==> src/rtl/mips_if_pkg.sv <==
// Shared types and constants for the instruction-fetch controller.
package mips_if_pkg;

    typedef enum logic [1:0] {
        IDLE  = 2'b00,
        FETCH = 2'b01,
        KILL  = 2'b10
    } fetch_state_t;

    localparam int unsigned INS_W   = 32;
    localparam int unsigned PC_INC  = 4;
    localparam logic [INS_W-1:0] NOP_INS = 32'h0000_0000;

    function automatic logic [31:0] sat_inc(input logic [31:0] value);
        return (value == 32'hFFFF_FFFF) ? value : value + 32'd1;
    endfunction

endpackage

==> src/rtl/if_perf_cnt.sv <==
// Three saturating event counters for the fetch stage (used when FETCH_PERF_CNT_EN is defined).
module if_perf_cnt
    import mips_if_pkg::*;
(
    input  logic        clk,
    input  logic        rst_n,
    input  logic        fetch_evt,
    input  logic        stall_evt,
    input  logic        kill_evt,
    output logic [31:0] perf_fetch,
    output logic [31:0] perf_stall,
    output logic [31:0] perf_kill
);

    logic [31:0] fetch_cnt_r;
    logic [31:0] stall_cnt_r;
    logic [31:0] kill_cnt_r;

    // Counter registers, each holding at all-ones once saturated
    always_ff @(posedge clk or negedge rst_n) begin
        if (!rst_n) begin
            fetch_cnt_r <= 32'd0;
            stall_cnt_r <= 32'd0;
            kill_cnt_r  <= 32'd0;
        end else begin
            if (fetch_evt) fetch_cnt_r <= sat_inc(fetch_cnt_r);
            if (stall_evt) stall_cnt_r <= sat_inc(stall_cnt_r);
            if (kill_evt)  kill_cnt_r  <= sat_inc(kill_cnt_r);
        end
    end

    assign perf_fetch = fetch_cnt_r;
    assign perf_stall = stall_cnt_r;
    assign perf_kill  = kill_cnt_r;

endmodule

==> src/rtl/if_fetch_ctrl.sv <==
// Instruction-fetch sequencer: PC, IMEM request handshake, IF/ID register, redirect/kill handling.
// Optional performance counters are built when FETCH_PERF_CNT_EN is defined.
module if_fetch_ctrl
    import mips_if_pkg::*;
#(
    parameter int unsigned       ADDR_W   = 32,
    parameter logic [ADDR_W-1:0] RESET_PC = {ADDR_W{1'b0}}
) (
    input  logic              clk,
    input  logic              rst_n,
    input  logic              pc_src,
    input  logic [ADDR_W-1:0] branch_tgt,
    input  logic              halt,
    output logic              imem_req,
    output logic [ADDR_W-1:0] imem_adr,
    input  logic              imem_rdy,
    input  logic [INS_W-1:0]  imem_rdata,
    output logic              ifid_valid,
    input  logic              ifid_ready,
    output logic [INS_W-1:0]  ifid_ins,
    output logic [ADDR_W-1:0] ifid_npc
`ifdef FETCH_PERF_CNT_EN
    ,
    output logic [31:0]       perf_fetch,
    output logic [31:0]       perf_stall,
    output logic [31:0]       perf_kill
`endif
);

    fetch_state_t      state_r, state_nxt_s;
    logic [ADDR_W-1:0] pc_r, pc_nxt_s;
    logic [ADDR_W-1:0] tgt_q_r, tgt_q_nxt_s;
    logic              req_pending_r, req_pending_nxt_s;
    logic              ifid_valid_r, ifid_valid_nxt_s;
    logic [INS_W-1:0]  ifid_ins_r, ifid_ins_nxt_s;
    logic [ADDR_W-1:0] ifid_npc_r, ifid_npc_nxt_s;
    logic [ADDR_W-1:0] redir_tgt_s, pc_inc_s;
    logic              req_s, accept_s, discard_s;
    logic              unused_tgt_s;

    assign redir_tgt_s  = {branch_tgt[ADDR_W-1:2], 2'b00};
    assign pc_inc_s     = pc_r + ADDR_W'(PC_INC);
    assign unused_tgt_s = ^branch_tgt[1:0];

    // Next-state, PC and request decode
    always_comb begin
        state_nxt_s = state_r;
        pc_nxt_s    = pc_r;
        tgt_q_nxt_s = tgt_q_r;
        req_s       = 1'b0;
        accept_s    = 1'b0;
        discard_s   = 1'b0;
        case (state_r)
            IDLE: begin
                state_nxt_s = FETCH;
            end
            FETCH: begin
                req_s = (!halt && (!ifid_valid_r || ifid_ready)) || req_pending_r;
                if (pc_src) begin
                    // An outstanding request must finish at its old address before redirecting
                    if (req_s && !imem_rdy) begin
                        tgt_q_nxt_s = redir_tgt_s;
                        state_nxt_s = KILL;
                    end else begin
                        pc_nxt_s  = redir_tgt_s;
                        discard_s = req_s && imem_rdy;
                    end
                end else if (req_s && imem_rdy) begin
                    accept_s = 1'b1;
                    pc_nxt_s = pc_inc_s;
                end else begin
                    pc_nxt_s = pc_r;
                end
            end
            KILL: begin
                req_s = 1'b1;
                if (imem_rdy) begin
                    discard_s   = 1'b1;
                    state_nxt_s = FETCH;
                    pc_nxt_s    = pc_src ? redir_tgt_s : tgt_q_r;
                end else if (pc_src) begin
                    tgt_q_nxt_s = redir_tgt_s;
                end else begin
                    tgt_q_nxt_s = tgt_q_r;
                end
            end
            default: begin
                state_nxt_s = IDLE;
            end
        endcase
        req_pending_nxt_s = req_s && !imem_rdy;
    end

    // IF/ID output register next values: flush beats accept beats drain
    always_comb begin
        ifid_valid_nxt_s = ifid_valid_r;
        ifid_ins_nxt_s   = ifid_ins_r;
        ifid_npc_nxt_s   = ifid_npc_r;
        if (pc_src || (state_r == KILL)) begin
            ifid_valid_nxt_s = 1'b0;
        end else if (accept_s) begin
            ifid_valid_nxt_s = 1'b1;
            ifid_ins_nxt_s   = imem_rdata;
            ifid_npc_nxt_s   = pc_inc_s;
        end else if (ifid_valid_r && ifid_ready) begin
            ifid_valid_nxt_s = 1'b0;
        end else begin
            ifid_valid_nxt_s = ifid_valid_r;
        end
    end

    // State, PC, redirect target and IF/ID registers
    always_ff @(posedge clk or negedge rst_n) begin
        if (!rst_n) begin
            state_r       <= IDLE;
            pc_r          <= RESET_PC;
            tgt_q_r       <= {ADDR_W{1'b0}};
            req_pending_r <= 1'b0;
            ifid_valid_r  <= 1'b0;
            ifid_ins_r    <= NOP_INS;
            ifid_npc_r    <= {ADDR_W{1'b0}};
        end else begin
            state_r       <= state_nxt_s;
            pc_r          <= pc_nxt_s;
            tgt_q_r       <= tgt_q_nxt_s;
            req_pending_r <= req_pending_nxt_s;
            ifid_valid_r  <= ifid_valid_nxt_s;
            ifid_ins_r    <= ifid_ins_nxt_s;
            ifid_npc_r    <= ifid_npc_nxt_s;
        end
    end

    assign imem_req   = req_s;
    assign imem_adr   = pc_r;
    assign ifid_valid = ifid_valid_r;
    assign ifid_ins   = ifid_ins_r;
    assign ifid_npc   = ifid_npc_r;

`ifdef FETCH_PERF_CNT_EN
    if_perf_cnt u_perf (
        .clk        (clk),
        .rst_n      (rst_n),
        .fetch_evt  (ifid_valid_r && ifid_ready),
        .stall_evt  (ifid_valid_r && !ifid_ready),
        .kill_evt   (discard_s),
        .perf_fetch (perf_fetch),
        .perf_stall (perf_stall),
        .perf_kill  (perf_kill)
    );
`endif

endmodule
==> config.mk <==
export PLATFORM = asap7
export DESIGN_NAME = if_fetch_ctrl
export DESIGN_NICKNAME = d
export VERILOG_FILES = /design/src/rtl/mips_if_pkg.sv /design/src/rtl/if_perf_cnt.sv /design/src/rtl/if_fetch_ctrl.sv
export SDC_FILE = /design/constraint.sdc
export NUM_CORES = 1
export LEC_CHECK = 0
export ABC_AREA = 1
export BUFFER_PORTS_ARGS = -buffer_cell BUFx4_ASAP7_75t_R
export CORE_MARGIN = 2.5
export CORE_UTILIZATION = 50
export CORNER = BC
export CTS_BUF_LIST = BUFx4_ASAP7_75t_R
export DETAILED_ROUTE_END_ITERATION = 8
export PLACE_DENSITY = 0.87
export RECOVER_POWER = 25
export REMOVE_ABC_BUFFERS = 1
export SYNTH_ARGS = -nofsm -noshare
export SYNTH_HDL_FRONTEND = slang
export SYNTH_HIERARCHICAL = 1
export SYNTH_MINIMUM_KEEP_SIZE = 0
export SYNTH_SLANG_ARGS = --single-unit
==> constraint.sdc <==
# times in ps, capacitances in fF
create_clock -name clk -period 200 [get_ports clk]
set_input_delay 20 -clock clk [delete_from_list [all_inputs] [get_ports clk]]
set_output_delay 20 -clock clk [all_outputs]
set_load 5 [all_outputs]
# After elaboration in Yosys (flattened, before gate mapping)
# Cells that the tools add are included.
[word_totals]
regBits = 132
in_bits = 70
output_inout_bits = 98
word_cells = 56
[classes]
n_addsub = 1
n_eq_ne = 8
muxes = 21
bitwise_logic = 1
reduce_logical = 18
[op_table]
columns = ["op", "n"]
rows = [
  ["$mux W32", 8],
  ["$pmux W32 S2", 2],
  ["$add A32 B3 Y32 const B", 1],
  ["$ne A2 B2 Y1 const B", 4],
  ["$reduce_and A4 Y1", 2],
  ["$mux W1", 6],
  ["$mux W2", 3],
  ["$ne A3 B3 Y1 const B", 2],
  ["$pmux W2 S3", 1],
  ["$logic_and A1 B1 Y1", 5],
  ["$logic_not A1 Y1", 3],
  ["$logic_or A1 B1 Y1", 3],
  ["$reduce_and A3 Y1", 1],
  ["$reduce_bool A3 Y1", 1],
  ["$eq A2 B1 Y1 const B", 1],
  ["$eq A2 B2 Y1 const B", 1],
  ["$logic_not A2 Y1", 1],
  ["$pmux W1 S2", 1],
  ["$reduce_and A2 Y1", 1],
  ["$reduce_bool A2 Y1", 1],
  ["$not A1 Y1", 1],
]

# Depth between registers and ports, before layout
# Gate-level depths: netlist of run 1.
[logic_depth]
word_depth = 10
mapped_depth = 10
ltp_nobuf = 9

# Worst setup path before layout of run 1
# Ideal clock, no wire load.
[synth_timing]
kind = "register to register"
from = "register pc_r[2] (netlist: imem_adr[2])"
to = "register ifid_npc_r[22] (netlist: ifid_npc[22])"
setup_time_ps = 14.6
arrival_ps = 205.6
path_slack_ps = -20.2
stages_incl_launch_ff = 9
synth_period_minus_slack_ps = 220.2
path_cell_list = "DFFASRHQNx1 -> NOR2x1 -> NAND2x1 -> NOR2x1 -> NAND2x1 -> INVx1 -> NAND2x1 -> AO21x1 -> AND2x2"
[synth_between]
elab_chain_cells = 1
[synth_lines]
columns = ["item", "line", "source"]
rows = [
  ["from (decl)", "if_fetch_ctrl.sv:31", "logic [ADDR_W-1:0] pc_r, pc_nxt_s;"],
  ["from (signal assigned)", "if_fetch_ctrl.sv:124", "pc_r <= pc_nxt_s;"],
  ["$add A32 B3 Y32", "if_fetch_ctrl.sv:42", "assign pc_inc_s = pc_r + ADDR_W'(PC_INC);"],
  ["to (signal assigned)", "if_fetch_ctrl.sv:121", "ifid_npc_r <= {ADDR_W{1'b0}};"],
  ["to (signal assigned)", "if_fetch_ctrl.sv:129", "ifid_npc_r <= ifid_npc_nxt_s;"],
  ["to (decl)", "if_fetch_ctrl.sv:36", "logic [ADDR_W-1:0] ifid_npc_r, ifid_npc_nxt_s;"],
]
# No other way between the ends.
# A chain may end at the register's enable or synchronous reset.

# Final worst setup path of run 1
[layout_timing]
from = "register ifid_valid_r (netlist: ifid_valid)"
to = "register tgt_q_r[18]"
[layout_between]
elab_chain_cells = 7
[layout_lines]
columns = ["item", "line", "source"]
rows = [
  ["from (decl)", "if_fetch_ctrl.sv:34", "logic ifid_valid_r, ifid_valid_nxt_s;"],
  ["from (signal assigned)", "if_fetch_ctrl.sv:127", "ifid_valid_r <= ifid_valid_nxt_s;"],
  ["$logic_not A1 Y1", "if_fetch_ctrl.sv:58", "req_s = (!halt && (!ifid_valid_r || ifid_ready)) || req_pending_r;"],
  ["$logic_or A1 B1 Y1", "if_fetch_ctrl.sv:58", ""],
  ["$logic_and A1 B1 Y1", "if_fetch_ctrl.sv:58", ""],
  ["$logic_or A1 B1 Y1", "if_fetch_ctrl.sv:58", ""],
  ["$logic_and A1 B1 Y1", "if_fetch_ctrl.sv:61", "if (req_s && !imem_rdy) begin"],
  ["$ne A2 B2 Y1 (no source line)", "-", ""],
  ["$reduce_and A4 Y1 (no source line)", "-", ""],
  ["to (signal assigned)", "if_fetch_ctrl.sv:117", "tgt_q_r <= {ADDR_W{1'b0}};"],
  ["to (signal assigned)", "if_fetch_ctrl.sv:125", "tgt_q_r <= tgt_q_nxt_s;"],
  ["to (decl)", "if_fetch_ctrl.sv:32", "logic [ADDR_W-1:0] tgt_q_r, tgt_q_nxt_s;"],
]
# No other way between the ends.

==> impl_metrics.toml, run 1 <==
[routing]
wl_per_cell_um = 2.419
postRouteWirelength_mm = 3.522
wl_m3_mm = 1.822
m4_wirelength_um = 455
vias = 9684
drt_iter0_drc = 251
wl_m2_mm = 1.014
ant_nets = 0
drc_errors = 0
dr.pass1.iters = 5
dr.max_layer_used = "M5"
viasPerCell = 6.651

[run]
drv_cap = 0

[sta]
skew_ps = 5.459
timing.fmax_mhz = 4688
worst_slack_ps = -13.29
post-route-period-util_pct = 106.6
hold_viol = 0
rsz0062_at_grt = "true"
period_needed_ps = 213.3
setup_viol = 119
maxSlewViolCount = 0
worstMarginPinSlew_ps = 128.0
tns_ps = -861.2
max_slew_margin_pct = 60.00

[worst_setup_path]
cp-end-kind = "flip-flop"
critical_path.startpoint_type = "flip-flop"
cp.required_ps = 245
critical_path_class = "flip-flop to flip-flop"
worstPathArrival_ps = 259
crit_fanout = 6

[placed_design]
numPortBuffers = 165
hpwl_mm = 2.179
globalplace.congestion = 0.5523

[min_path]
hp-class = "input port to flip-flop"

[grt]
track_usage_pct = 9.589
grt_max_degree = 36
grt_remaining_overflow = 0
grt_pass1_vias = 8855
grt_pass1_wl_mm = 4.761

[die]
die_h_um = 19.88
start_util_pct = 51.34
num_rows = 54
dieArea_um2 = 395.3
fp.coreArea_um2 = 215.7
die_w_um = 19.88
io-pin-count = 168

[power_and_ir_drop]
total_power_mw = 6.718
ir_worst_vdd_v = 0.01375
p_leak_nw = 92.42
power.density_nw_per_um2 = 40650

[synth]
syn_inst = 816
netlist_area_um2 = 110.8
synthTopCellsByArea = "DFFASRHQNx1, NAND2x1, OAI21x1, AO21x1, NOR2x1"
synth_largest_area_cell = "DFFASRHQNx1"
postSynthAreaPerCell_um2 = 0.1357
synth_cell_types = 27
synth_warnings = 32
ys_seq_elements = 132
yosysTopAreaCellShare_pct = 45.18
yosysSeqAreaShare_pct = 45.18

[final_layout]
finish.utilization_pct = 76.60
nFillCells = 783
fin_nets = 1405
area_growth_pct = 49.19
antenna_cells = 0
drive_gt1_share_pct = 39.69

[cts]
insertion_delay_ps = 59
cts_buffers = 17
h-tree-depth = 4
clk_pin_slew_worst_paths_ps = 21
cts_tree = "built"
cts_root_buf = "BUFx4"
clock_path_buffers = 2
cts.sinks = 132

[run_status]
violations = "setup timing"
outcome = "complete, but fails checks"
synthesized netlist by cell type:
| master | number |
|---|---|
| NOR2x1 | 74 |
| OAI21x1 | 62 |
| NAND2x1 | 84 |
| AO221x1 | 3 |
| AOI21x1 | 43 |
| OAI22x1 | 2 |
| AO22x1 | 10 |
| DFFASRHQNx1 | 132 |
| BUFx6f | 1 |
| AND2x2 | 28 |
| XOR2x2 | 15 |
| NOR2x2 | 1 |
| INVx2 | 4 |
| OR2x2 | 3 |
| AOI22x1 | 14 |
| NOR3x1 | 7 |
| INVx1 | 144 |
| NAND3x1 | 17 |
| AND3x1 | 40 |
| BUFx3 | 10 |
| BUFx4f | 1 |
| OA21x2 | 4 |
| TIEHIx1 | 1 |
| NAND2x2 | 2 |
| AO21x1 | 81 |
| OR4x1 | 2 |
| BUFx2 | 31 |
stage by stage:
stage,hold WS (ps),instances,setup slack [ps],area [um^2]
6_report,1.234,1456,-13.29,165.3
5_1_grt,-1.642,1456,-18.44,165.3
4_1_cts,0.01291,1436,-10.54,160.2
3_5_place_dp,35.78,1251,-6.728,141.2
3_3_place_gp,35.12,1251,-3.948,141.2
2_1_floorplan,3.097,904,-242.3,113.1
metal layers:
metal  vias to the layer above  global-route usage [%]
M1                        3492                       -
M5                           0                   3.601
M2                        5178                   19.56
M4                         169                   2.773
M7                           -                       0
M3                         845                   20.61
M6                           0                       0
sequential cells by signal (all words and copies together) (netlist names):
| signal | count |
|---|---|
| req_pending_r | 1 |
| tgt_q_r | 32 |
| ifid_ins | 32 |
| imem_adr | 32 |
| state_r | 2 |
| ifid_npc | 32 |
| ifid_valid | 1 |
what timing repair did:
item	CTS	global route
pin swaps	8	37
endpoints found under the hold margin	105	5
setup buffers	17	10
gates resized for setup	43	68
gates cloned	7	6
hold buffers	129	5
endpoints found under the setup margin	78	122
worst max-delay path: stages (launching register included):
cell and delay, ps:
DFFASRHQNx1 46, INVx2 12, NAND2x2 8, AOI21x1 16
NOR2x1 19, AO21x2 25, NAND2x2 17, BUFx3 17
BUFx6f 15, NOR2x1 11, AOI21x1 11
cell families (layout without fill, tap and decap cells):
kind of cell,after synthesis,in the layout,share of synthesized area [%]
AOI/OAI and AO/OA,219,219,21.51
xor gates and xnor gates,15,15,2.172
buffers and inverters,191,591,8.964
DFF,132,132,45.18
other,1,132,0.03949
and+or+nand+nor,258,259,22.14
where the power goes:
group,internal (mW),switching (mW)
combinational,1.79,2.18
sequential,1.63,0.353
clock,0.271,0.488
total,3.69,3.03
placed cells by master (no fill, tap or decap), types with 14 or more instances in the layout:
cell type / instances
AND2x2: 20
AND3x1: 39
AO21x1: 80
AOI21x1: 43
AOI22x1: 14
BUFx12f: 15
BUFx2: 137
BUFx3: 59
BUFx4: 181
BUFx6f: 28
DFFASRHQNx1: 132
INVx1: 139
NAND2x1: 70
NAND2x2: 17
NAND3x1: 16
NOR2x1: 62
OAI21x1: 62
TIEHIx1: 132
XOR2x2: 15
worst paths after layout:
check | end | from | slack, ps | cells after the start
setup / recovery | tgt_q_r[18] | ifid_valid | -13 | 10
hold / removal | tgt_q_r[10] | branch_tgt[10] | 1 | 5
setup reg to reg | tgt_q_r[18] | ifid_valid | -13 | 10
hold reg to reg | tgt_q_r[0] | tgt_q_r[0] | 37 | 1
max in group asynchronous | imem_adr[20] | rst_n | 143 | 4
min in group asynchronous | ifid_npc[7] | rst_n | 21 | 4
area by class of cell:
cell class	count	area [um^2]	share of cell area, %
Clock buffer	17	1.735	1.050
Clock inverter	15	3.135	1.897
Inverter	148	6.619	4.006
Multi-Input combinational cell	493	53.14	32.16
Sequential cell	132	50.04	30.28
Tap cell	108	3.149	1.906
Tie cell	132	5.774	3.494
Timing Repair Buffer	411	41.66	25.21
(Power assumes the default switching activity.)
==> run 2, diff against run 1 <==
--- a/config.mk
+++ b/config.mk
@@ -5,14 +5,13 @@
 export SDC_FILE = /design/constraint.sdc
 export NUM_CORES = 1
 export LEC_CHECK = 0
-export ABC_AREA = 1
-export BUFFER_PORTS_ARGS = -buffer_cell BUFx4_ASAP7_75t_R
 export CORE_MARGIN = 2.5
 export CORE_UTILIZATION = 50
 export CORNER = BC
 export CTS_BUF_LIST = BUFx4_ASAP7_75t_R
 export DETAILED_ROUTE_END_ITERATION = 8
-export PLACE_DENSITY = 0.87
+export DONT_BUFFER_PORTS = 1
+export PLACE_DENSITY = 0.8
 export RECOVER_POWER = 25
 export REMOVE_ABC_BUFFERS = 1
 export SYNTH_ARGS = -nofsm -noshare
@@ -20,3 +19,4 @@
 export SYNTH_HIERARCHICAL = 1
 export SYNTH_MINIMUM_KEEP_SIZE = 0
 export SYNTH_SLANG_ARGS = --single-unit
+export TNS_END_PERCENT = 30
==> run 2 against run 1 <==
The flow finishes with violations (capacitance limit, slew limit, setup timing). Worst setup slack worse by 0.76 ps. Flip-flop and latch count is the same. Die area down 3.3%. Sequential power shrank 11%. Area after synthesis is 4.4% lower. Critical path type unchanged. Critical endpoint is now ifid_npc[19].
==> impl_metrics.toml, run 2 <==
[final_layout]
area_growth_pct = 32.15
drive_gt1_share_pct = 41.48
fin_nets = 1219
finish.utilization_pct = 67.59
layout_commonest_cell = "BUFx2"
antenna_cells = 0
final_cell_mix = "BUFx2, INVx1, DFFASRHQNx1, TIEHIx1, BUFx3"

[routing]
dr.pass1.iters = 4
postRouteWirelength_mm = 3.049
wl_m2_um = 946
drc_errors = 0
vias = 9203
wl_per_cell_um = 2.405
wl_m3_mm = 1.479
viasPerCell = 7.258
ant_nets = 0
m4_wirelength_um = 508
drt_iter0_drc = 322

[placed_design]
numPortBuffers = 0
globalplace.congestion = 0.5707
pre_cts_ws_ps = -17.98
hpwl_mm = 2.015

[grt]
track_usage_pct = 9.026
grt_pass1_wl_mm = 4.470
grt_pass1_vias = 8076
grt_max_degree = 113
grt_remaining_overflow = 0

[synth]
ys_dominant_reg_cell = "DFFASRHQNx1"
synth-simple-area-share_pct = 16.64
syn_inst = 752
synth_cell_types = 39
synthTopCellsByArea = "DFFASRHQNx1, INVx1, AO21x1, AND2x2, BUFx2"
yosysTopAreaCellShare_pct = 47.24
postSynthAreaPerCell_um2 = 0.1409
async_reset_ff_share_pct = 100.0
yosys.area_share.adder_pct = 0
ys_seq_elements = 132
synth_xor_area_share_pct = 1.514
synth_comb_area_leader = "compound AO/OA/AOI/OAI gates"
yosysSeqAreaShare_pct = 47.24
yosysMostFrequentCell = "INVx1"
synth_warnings = 32
netlist_area_um2 = 105.9
netlist_top_cells_count = "INVx1, DFFASRHQNx1, AO21x1"
synth_largest_area_cell = "DFFASRHQNx1"
synth_compound_gate_area_share_pct = 24.71

[sta]
worstMarginPinSlew_ps = 448.6
post-route-period-util_pct = 107.0
period_needed_ps = 214.1
holdWs_ps = 3.827
rsz0062_at_grt = "true"
worst_slack_ps = -14.05
timing.fmax_mhz = 4672
tns_ps = -627.0
setup_viol = 103
maxSlewViolCount = 113
skew_ps = 4.669
max_slew_margin_pct = -40.20
hold_viol = 0

[worst_setup_path]
path_cells = "OR5x1 > OR3x2 > OR4x1 > XNOR2x2 > AO21x1"
crit_fanout = 7
cp-end-kind = "flip-flop"
cp_slowest_cell = "DFFASRHQNx1"
critical_path.startpoint_type = "flip-flop"
cp.required_ps = 240
max_stage_delay_ps = 46
worstPathArrival_ps = 254
critical_path_class = "flip-flop to flip-flop"
cp_num_buf_inv = 0
crit_family = "simple AND/OR/NAND/NOR gates"

[power_and_ir_drop]
switchingPower_mw = 2.052
clkPwrFrac_pct = 13.4
p_comb_share_pct = 49.6
p_seq_share_pct = 36.9
ir_worst_vdd_v = 0.008732
p_int_mw = 2.728
sw_frac_of_total_pct = 42.92
power.density_nw_per_um2 = 34150
p_leak_nw = 72.99
total_power_mw = 4.780

[cts]
insertion_delay_ps = 56
clk_pin_slew_worst_paths_ps = 20
h-tree-depth = 4
cts_root_buf = "BUFx4"
clock_path_buffers = 2
cts_tree = "built"
cts.sinks = 132
cts_buffers = 17

[die]
num_rows = 53
fp.coreArea_um2 = 207.1
dieArea_um2 = 382.4
start_util_pct = 51.15
io-pin-count = 168
die_h_um = 19.55
die_w_um = 19.55

[run]
drv_cap = 1

[run_status]
violations = "capacitance limit, slew limit, setup timing"
outcome = "complete, but fails checks"

[min_path]
hp-class = "input port to flip-flop"
## run 2: what timing repair did
action / 4_1_cts / 5_1_grt
hold buffers: 192 / 1
endpoints found under the hold margin: 228 / 1
cloned: 1 / 2
pin swaps: 30 / 49
setup buffers: 4 / 12
setup endpoints to repair: 57 / 110
## run 2: routing by layer
metal | up-vias | track usage [%] | part of all wire [%]
M1 | 3232 | - | -
M2 | 4978 | 19.33 | 31
M3 | 885 | 17.86 | 49
M4 | 108 | 4.466 | 17
M5 | 0 | 2.519 | 3.8
M6 | 0 | 0 | 0
M7 | - | 0 | 0
## run 2: power by group through the flow
stage / clock [mW] / sequential, mW / combinational [mW]
after floorplan: 0 / 1.85 / 1.67
after global placement: 0 / 1.77 / 2.17
after detailed placement: 0 / 1.78 / 2.19
after CTS: 0.645 / 1.76 / 2.34
after global routing: 0.674 / 1.78 / 2.47
final: 0.642 / 1.77 / 2.37
## run 2: path summary, 6_finish.rpt
kind / from / to / slack, ps / depth (start not counted)
max in group asynchronous: rst_n / state_r[1] / 31 / 4
setup reg to reg: imem_adr[3] / ifid_npc[19] / -14 / 5
min in group asynchronous: rst_n / ifid_ins[25] / 58 / 4
hold / removal: branch_tgt[19] / tgt_q_r[19] / 4 / 4
setup / recovery: imem_adr[3] / ifid_npc[19] / -14 / 5
hold reg to reg: tgt_q_r[28] / tgt_q_r[28] / 37 / 1
## run 2: worst register-to-register path: stages (launching register included)
cell,delay [ps]
DFFASRHQNx1,46
OR5x1,41
OR3x2,37
OR4x1,39
XNOR2x2,24
AO21x1,13
## run 2: through the flow
stage	std cells	area (um^2)
5_1_grt	1268	140.0
4_1_cts	1253	137.7
6_report	1268	140.0
3_5_place_dp	1025	119.7
2_1_floorplan	825	107.3
3_3_place_gp	1025	119.7
## run 2: logic make-up after synthesis
family,Yosys count
AO/OA/AOI/OAI,220
buffers and inverters,197
AND/OR/NAND/NOR,192
flip-flops,132
XOR/XNOR,10
other,1
## run 2: cell type report
| cell class | instances | area (um^2) |
|---|---|---|
| Tap cell | 106 | 3.091 |
| Clock inverter | 14 | 1.064 |
| Tie cell | 132 | 5.774 |
| Multi-Input combinational cell | 423 | 46.15 |
| Inverter | 139 | 6.109 |
| Fill cell | 1012 | 67.11 |
| Clock buffer | 18 | 1.837 |
| Sequential cell | 132 | 50.04 |
| Timing Repair Buffer | 304 | 25.92 |
==> run 3, diff against run 2 <==
--- a/config.mk
+++ b/config.mk
@@ -5,13 +5,13 @@
 export SDC_FILE = /design/constraint.sdc
 export NUM_CORES = 1
 export LEC_CHECK = 0
-export CORE_MARGIN = 2.5
-export CORE_UTILIZATION = 50
+export CORE_MARGIN = 1
+export CORE_UTILIZATION = 59
 export CORNER = BC
 export CTS_BUF_LIST = BUFx4_ASAP7_75t_R
 export DETAILED_ROUTE_END_ITERATION = 8
 export DONT_BUFFER_PORTS = 1
-export PLACE_DENSITY = 0.8
+export PLACE_DENSITY = 0.9
 export RECOVER_POWER = 25
 export REMOVE_ABC_BUFFERS = 1
 export SYNTH_ARGS = -nofsm -noshare
==> run 3 against run 2 <==
Hold slack got worse by 0.20 ps. Global-route usage increased by 5.0 points. Non-clock buffer count down 9. The run still ends with capacitance limit, slew limit, setup timing unresolved. Register-to-register slack lost 6 ps. Worst setup slack lost 6.4 ps. Final area down 1.1%. Sequential power barely moved.
==> impl_metrics.toml, run 3 (synthesis results as in run 2) <==
[run_status]
outcome = "complete, but fails checks"
violations = "capacitance limit, slew limit, setup timing"

[routing]
wl_m3_mm = 1.426
postRouteWirelength_mm = 2.876
drt_iter0_drc = 282
viasPerCell = 7.438
wl_m2_um = 828
wl_per_cell_um = 2.303
drc_errors = 0
m4_wirelength_um = 507
ant_nets = 0
vias = 9290
dr.pass1.iters = 4

[grt]
track_usage_pct = 14.05
grt_max_degree = 123
grt_remaining_overflow = 0
grt_pass1_wl_mm = 4.338
grt_pass1_vias = 8429

[worst_setup_path]
worstPathArrival_ps = 262
cp_slowest_cell = "DFFASRHQNx1"
max_stage_delay_ps = 44
cp_num_buf_inv = 2
cp-endpoint = "ifid_npc[23]"
timing.rr.start = "imem_adr[2]"
crit_fanout = 8
r2r.worst_path.cells = 7
cp.required_ps = 241
crit_top_cell = "BUFx3"
reg2reg_to = "ifid_npc[23]"
cp-end-kind = "flip-flop"
critical_path_class = "flip-flop to flip-flop"
path_cells = "OR5x1 > OR3x2 > BUFx3 > OR4x1 > BUFx3 > NAND2x1 > AO22x1"
cp_num_cells = 7
critical_path.startpoint_type = "flip-flop"
crit_start = "imem_adr[2]"
crit_family = "simple AND/OR/NAND/NOR gates"
ff2ff_setup_slack_ps = -20

[cts]
cts_root_buf = "BUFx4"
cts_tree = "built"
clock_path_buffers = 2
h-tree-depth = 4
clk_pin_slew_worst_paths_ps = 18
cts_buffers = 17
cts.sinks = 132
insertion_delay_ps = 55

[power_and_ir_drop]
p_leak_nw = 71.95
power.density_nw_per_um2 = 34240
ir_worst_vdd_v = 0.008629

[placed_design]
hpwl_mm = 1.731
pre_cts_ws_ps = -19.15
numPortBuffers = 0
place_area_um2 = 118.8
globalplace.congestion = 0.5568

[min_path]
whs_path_depth = 3
hp-class = "input port to flip-flop"

[sta]
rsz0062_at_grt = "true"
skew_ps = 4.015
worst_slack_ps = -20.40
timing.fmax_mhz = 4537
maxSlewViolCount = 123
worstMarginPinSlew_ps = 510.8
max_slew_margin_pct = -59.63
setup_viol = 93
hold_viol = 0
post-route-period-util_pct = 110.2
period_needed_ps = 220.4
holdWs_ps = 3.626

[die]
num_rows = 49
die_w_um = 15.40
dieArea_um2 = 237.1
io-pin-count = 168
die_h_um = 15.40
start_util_pct = 60.03
fp.coreArea_um2 = 176.5

[run]
drv_cap = 1

[final_layout]
final_cell_mix = "BUFx2, INVx1, DFFASRHQNx1, TIEHIx1, BUFx3"
nFillCells = 703
layout_commonest_cell = "BUFx2"
drive_gt1_share_pct = 40.83
design_area_um2 = 138.5
area_growth_pct = 30.71
fin_nets = 1209
antenna_cells = 0
==> run 3: metal layers <==
| layer | vias up | global-route usage [%] | share of wire (%) |
|---|---|---|---|
| M7 | - | 0 | 0 |
| M6 | 0 | 0 | 0 |
| M5 | 0 | 4.626 | 4.0 |
| M4 | 128 | 5.184 | 18 |
| M3 | 1072 | 28.93 | 50 |
| M2 | 4880 | 30.20 | 29 |
| M1 | 3210 | - | - |
==> run 3: worst min path at each step <==
stage	from	endpoint	slack (ps)
2_1_floorplan	rst_n	ifid_ins[0]	3
3_3_place_gp	rst_n	imem_adr[26]	11
3_5_place_dp	rst_n	imem_adr[26]	11
4_1_cts	pc_src	ifid_npc[31]	1
5_1_grt	branch_tgt[3]	tgt_q_r[3]	0.5
6_report	pc_src	ifid_npc[31]	4
==> run 3: worst register-to-register path: stages, from the launching register on <==
cell         delay, ps
DFFASRHQNx1         44
OR5x1               38
OR3x2               37
BUFx3               22
OR4x1               26
BUFx3               17
NAND2x1              7
AO22x1              16
==> run 3: final cells by class <==
cell class / count / area (um^2) / share of cell area [%]
clock inverters: 12 / 0.8456 / 0.6108
well taps: 98 / 2.858 / 2.064
flip-flops and latches: 132 / 50.04 / 36.14
tie cells: 132 / 5.774 / 4.170
repair buffers: 295 / 25.09 / 18.12
clock buffers: 19 / 1.939 / 1.401
multi-input cells: 422 / 45.80 / 33.08
inverters: 139 / 6.109 / 4.412
==> run 3: what timing repair did <==
action,4_1_cts,5_1_grt
hold endpoints to repair,228,0
hold buffers,190,0
endpoints found under the setup margin,64,101
pin swaps,23,29
gates cloned,1,3
setup buffers,11,4
==> run 3: power breakdown <==
group	switching (mW)	internal, mW
Sequential	0.213	1.56
Combinational	1.43	0.908
Clock	0.377	0.251
Total	2.02	2.72
==> run 3: metrics by stage <==
| step | util (%) | power (mW) | cells | TNS, ps |
|---|---|---|---|---|
| final | 78.46 | 4.741 | 1249 | -748.9 |
| after detailed placement | 67.30 | 3.921 | 1009 | -178.8 |
| after floorplan | - | 3.511 | 825 | -14422 |
| after global routing | 78.46 | 4.851 | 1249 | -1011 |
| after CTS | 77.77 | 4.666 | 1242 | -250.0 |
| after global placement | 67.30 | 3.889 | 1009 | -135.7 |
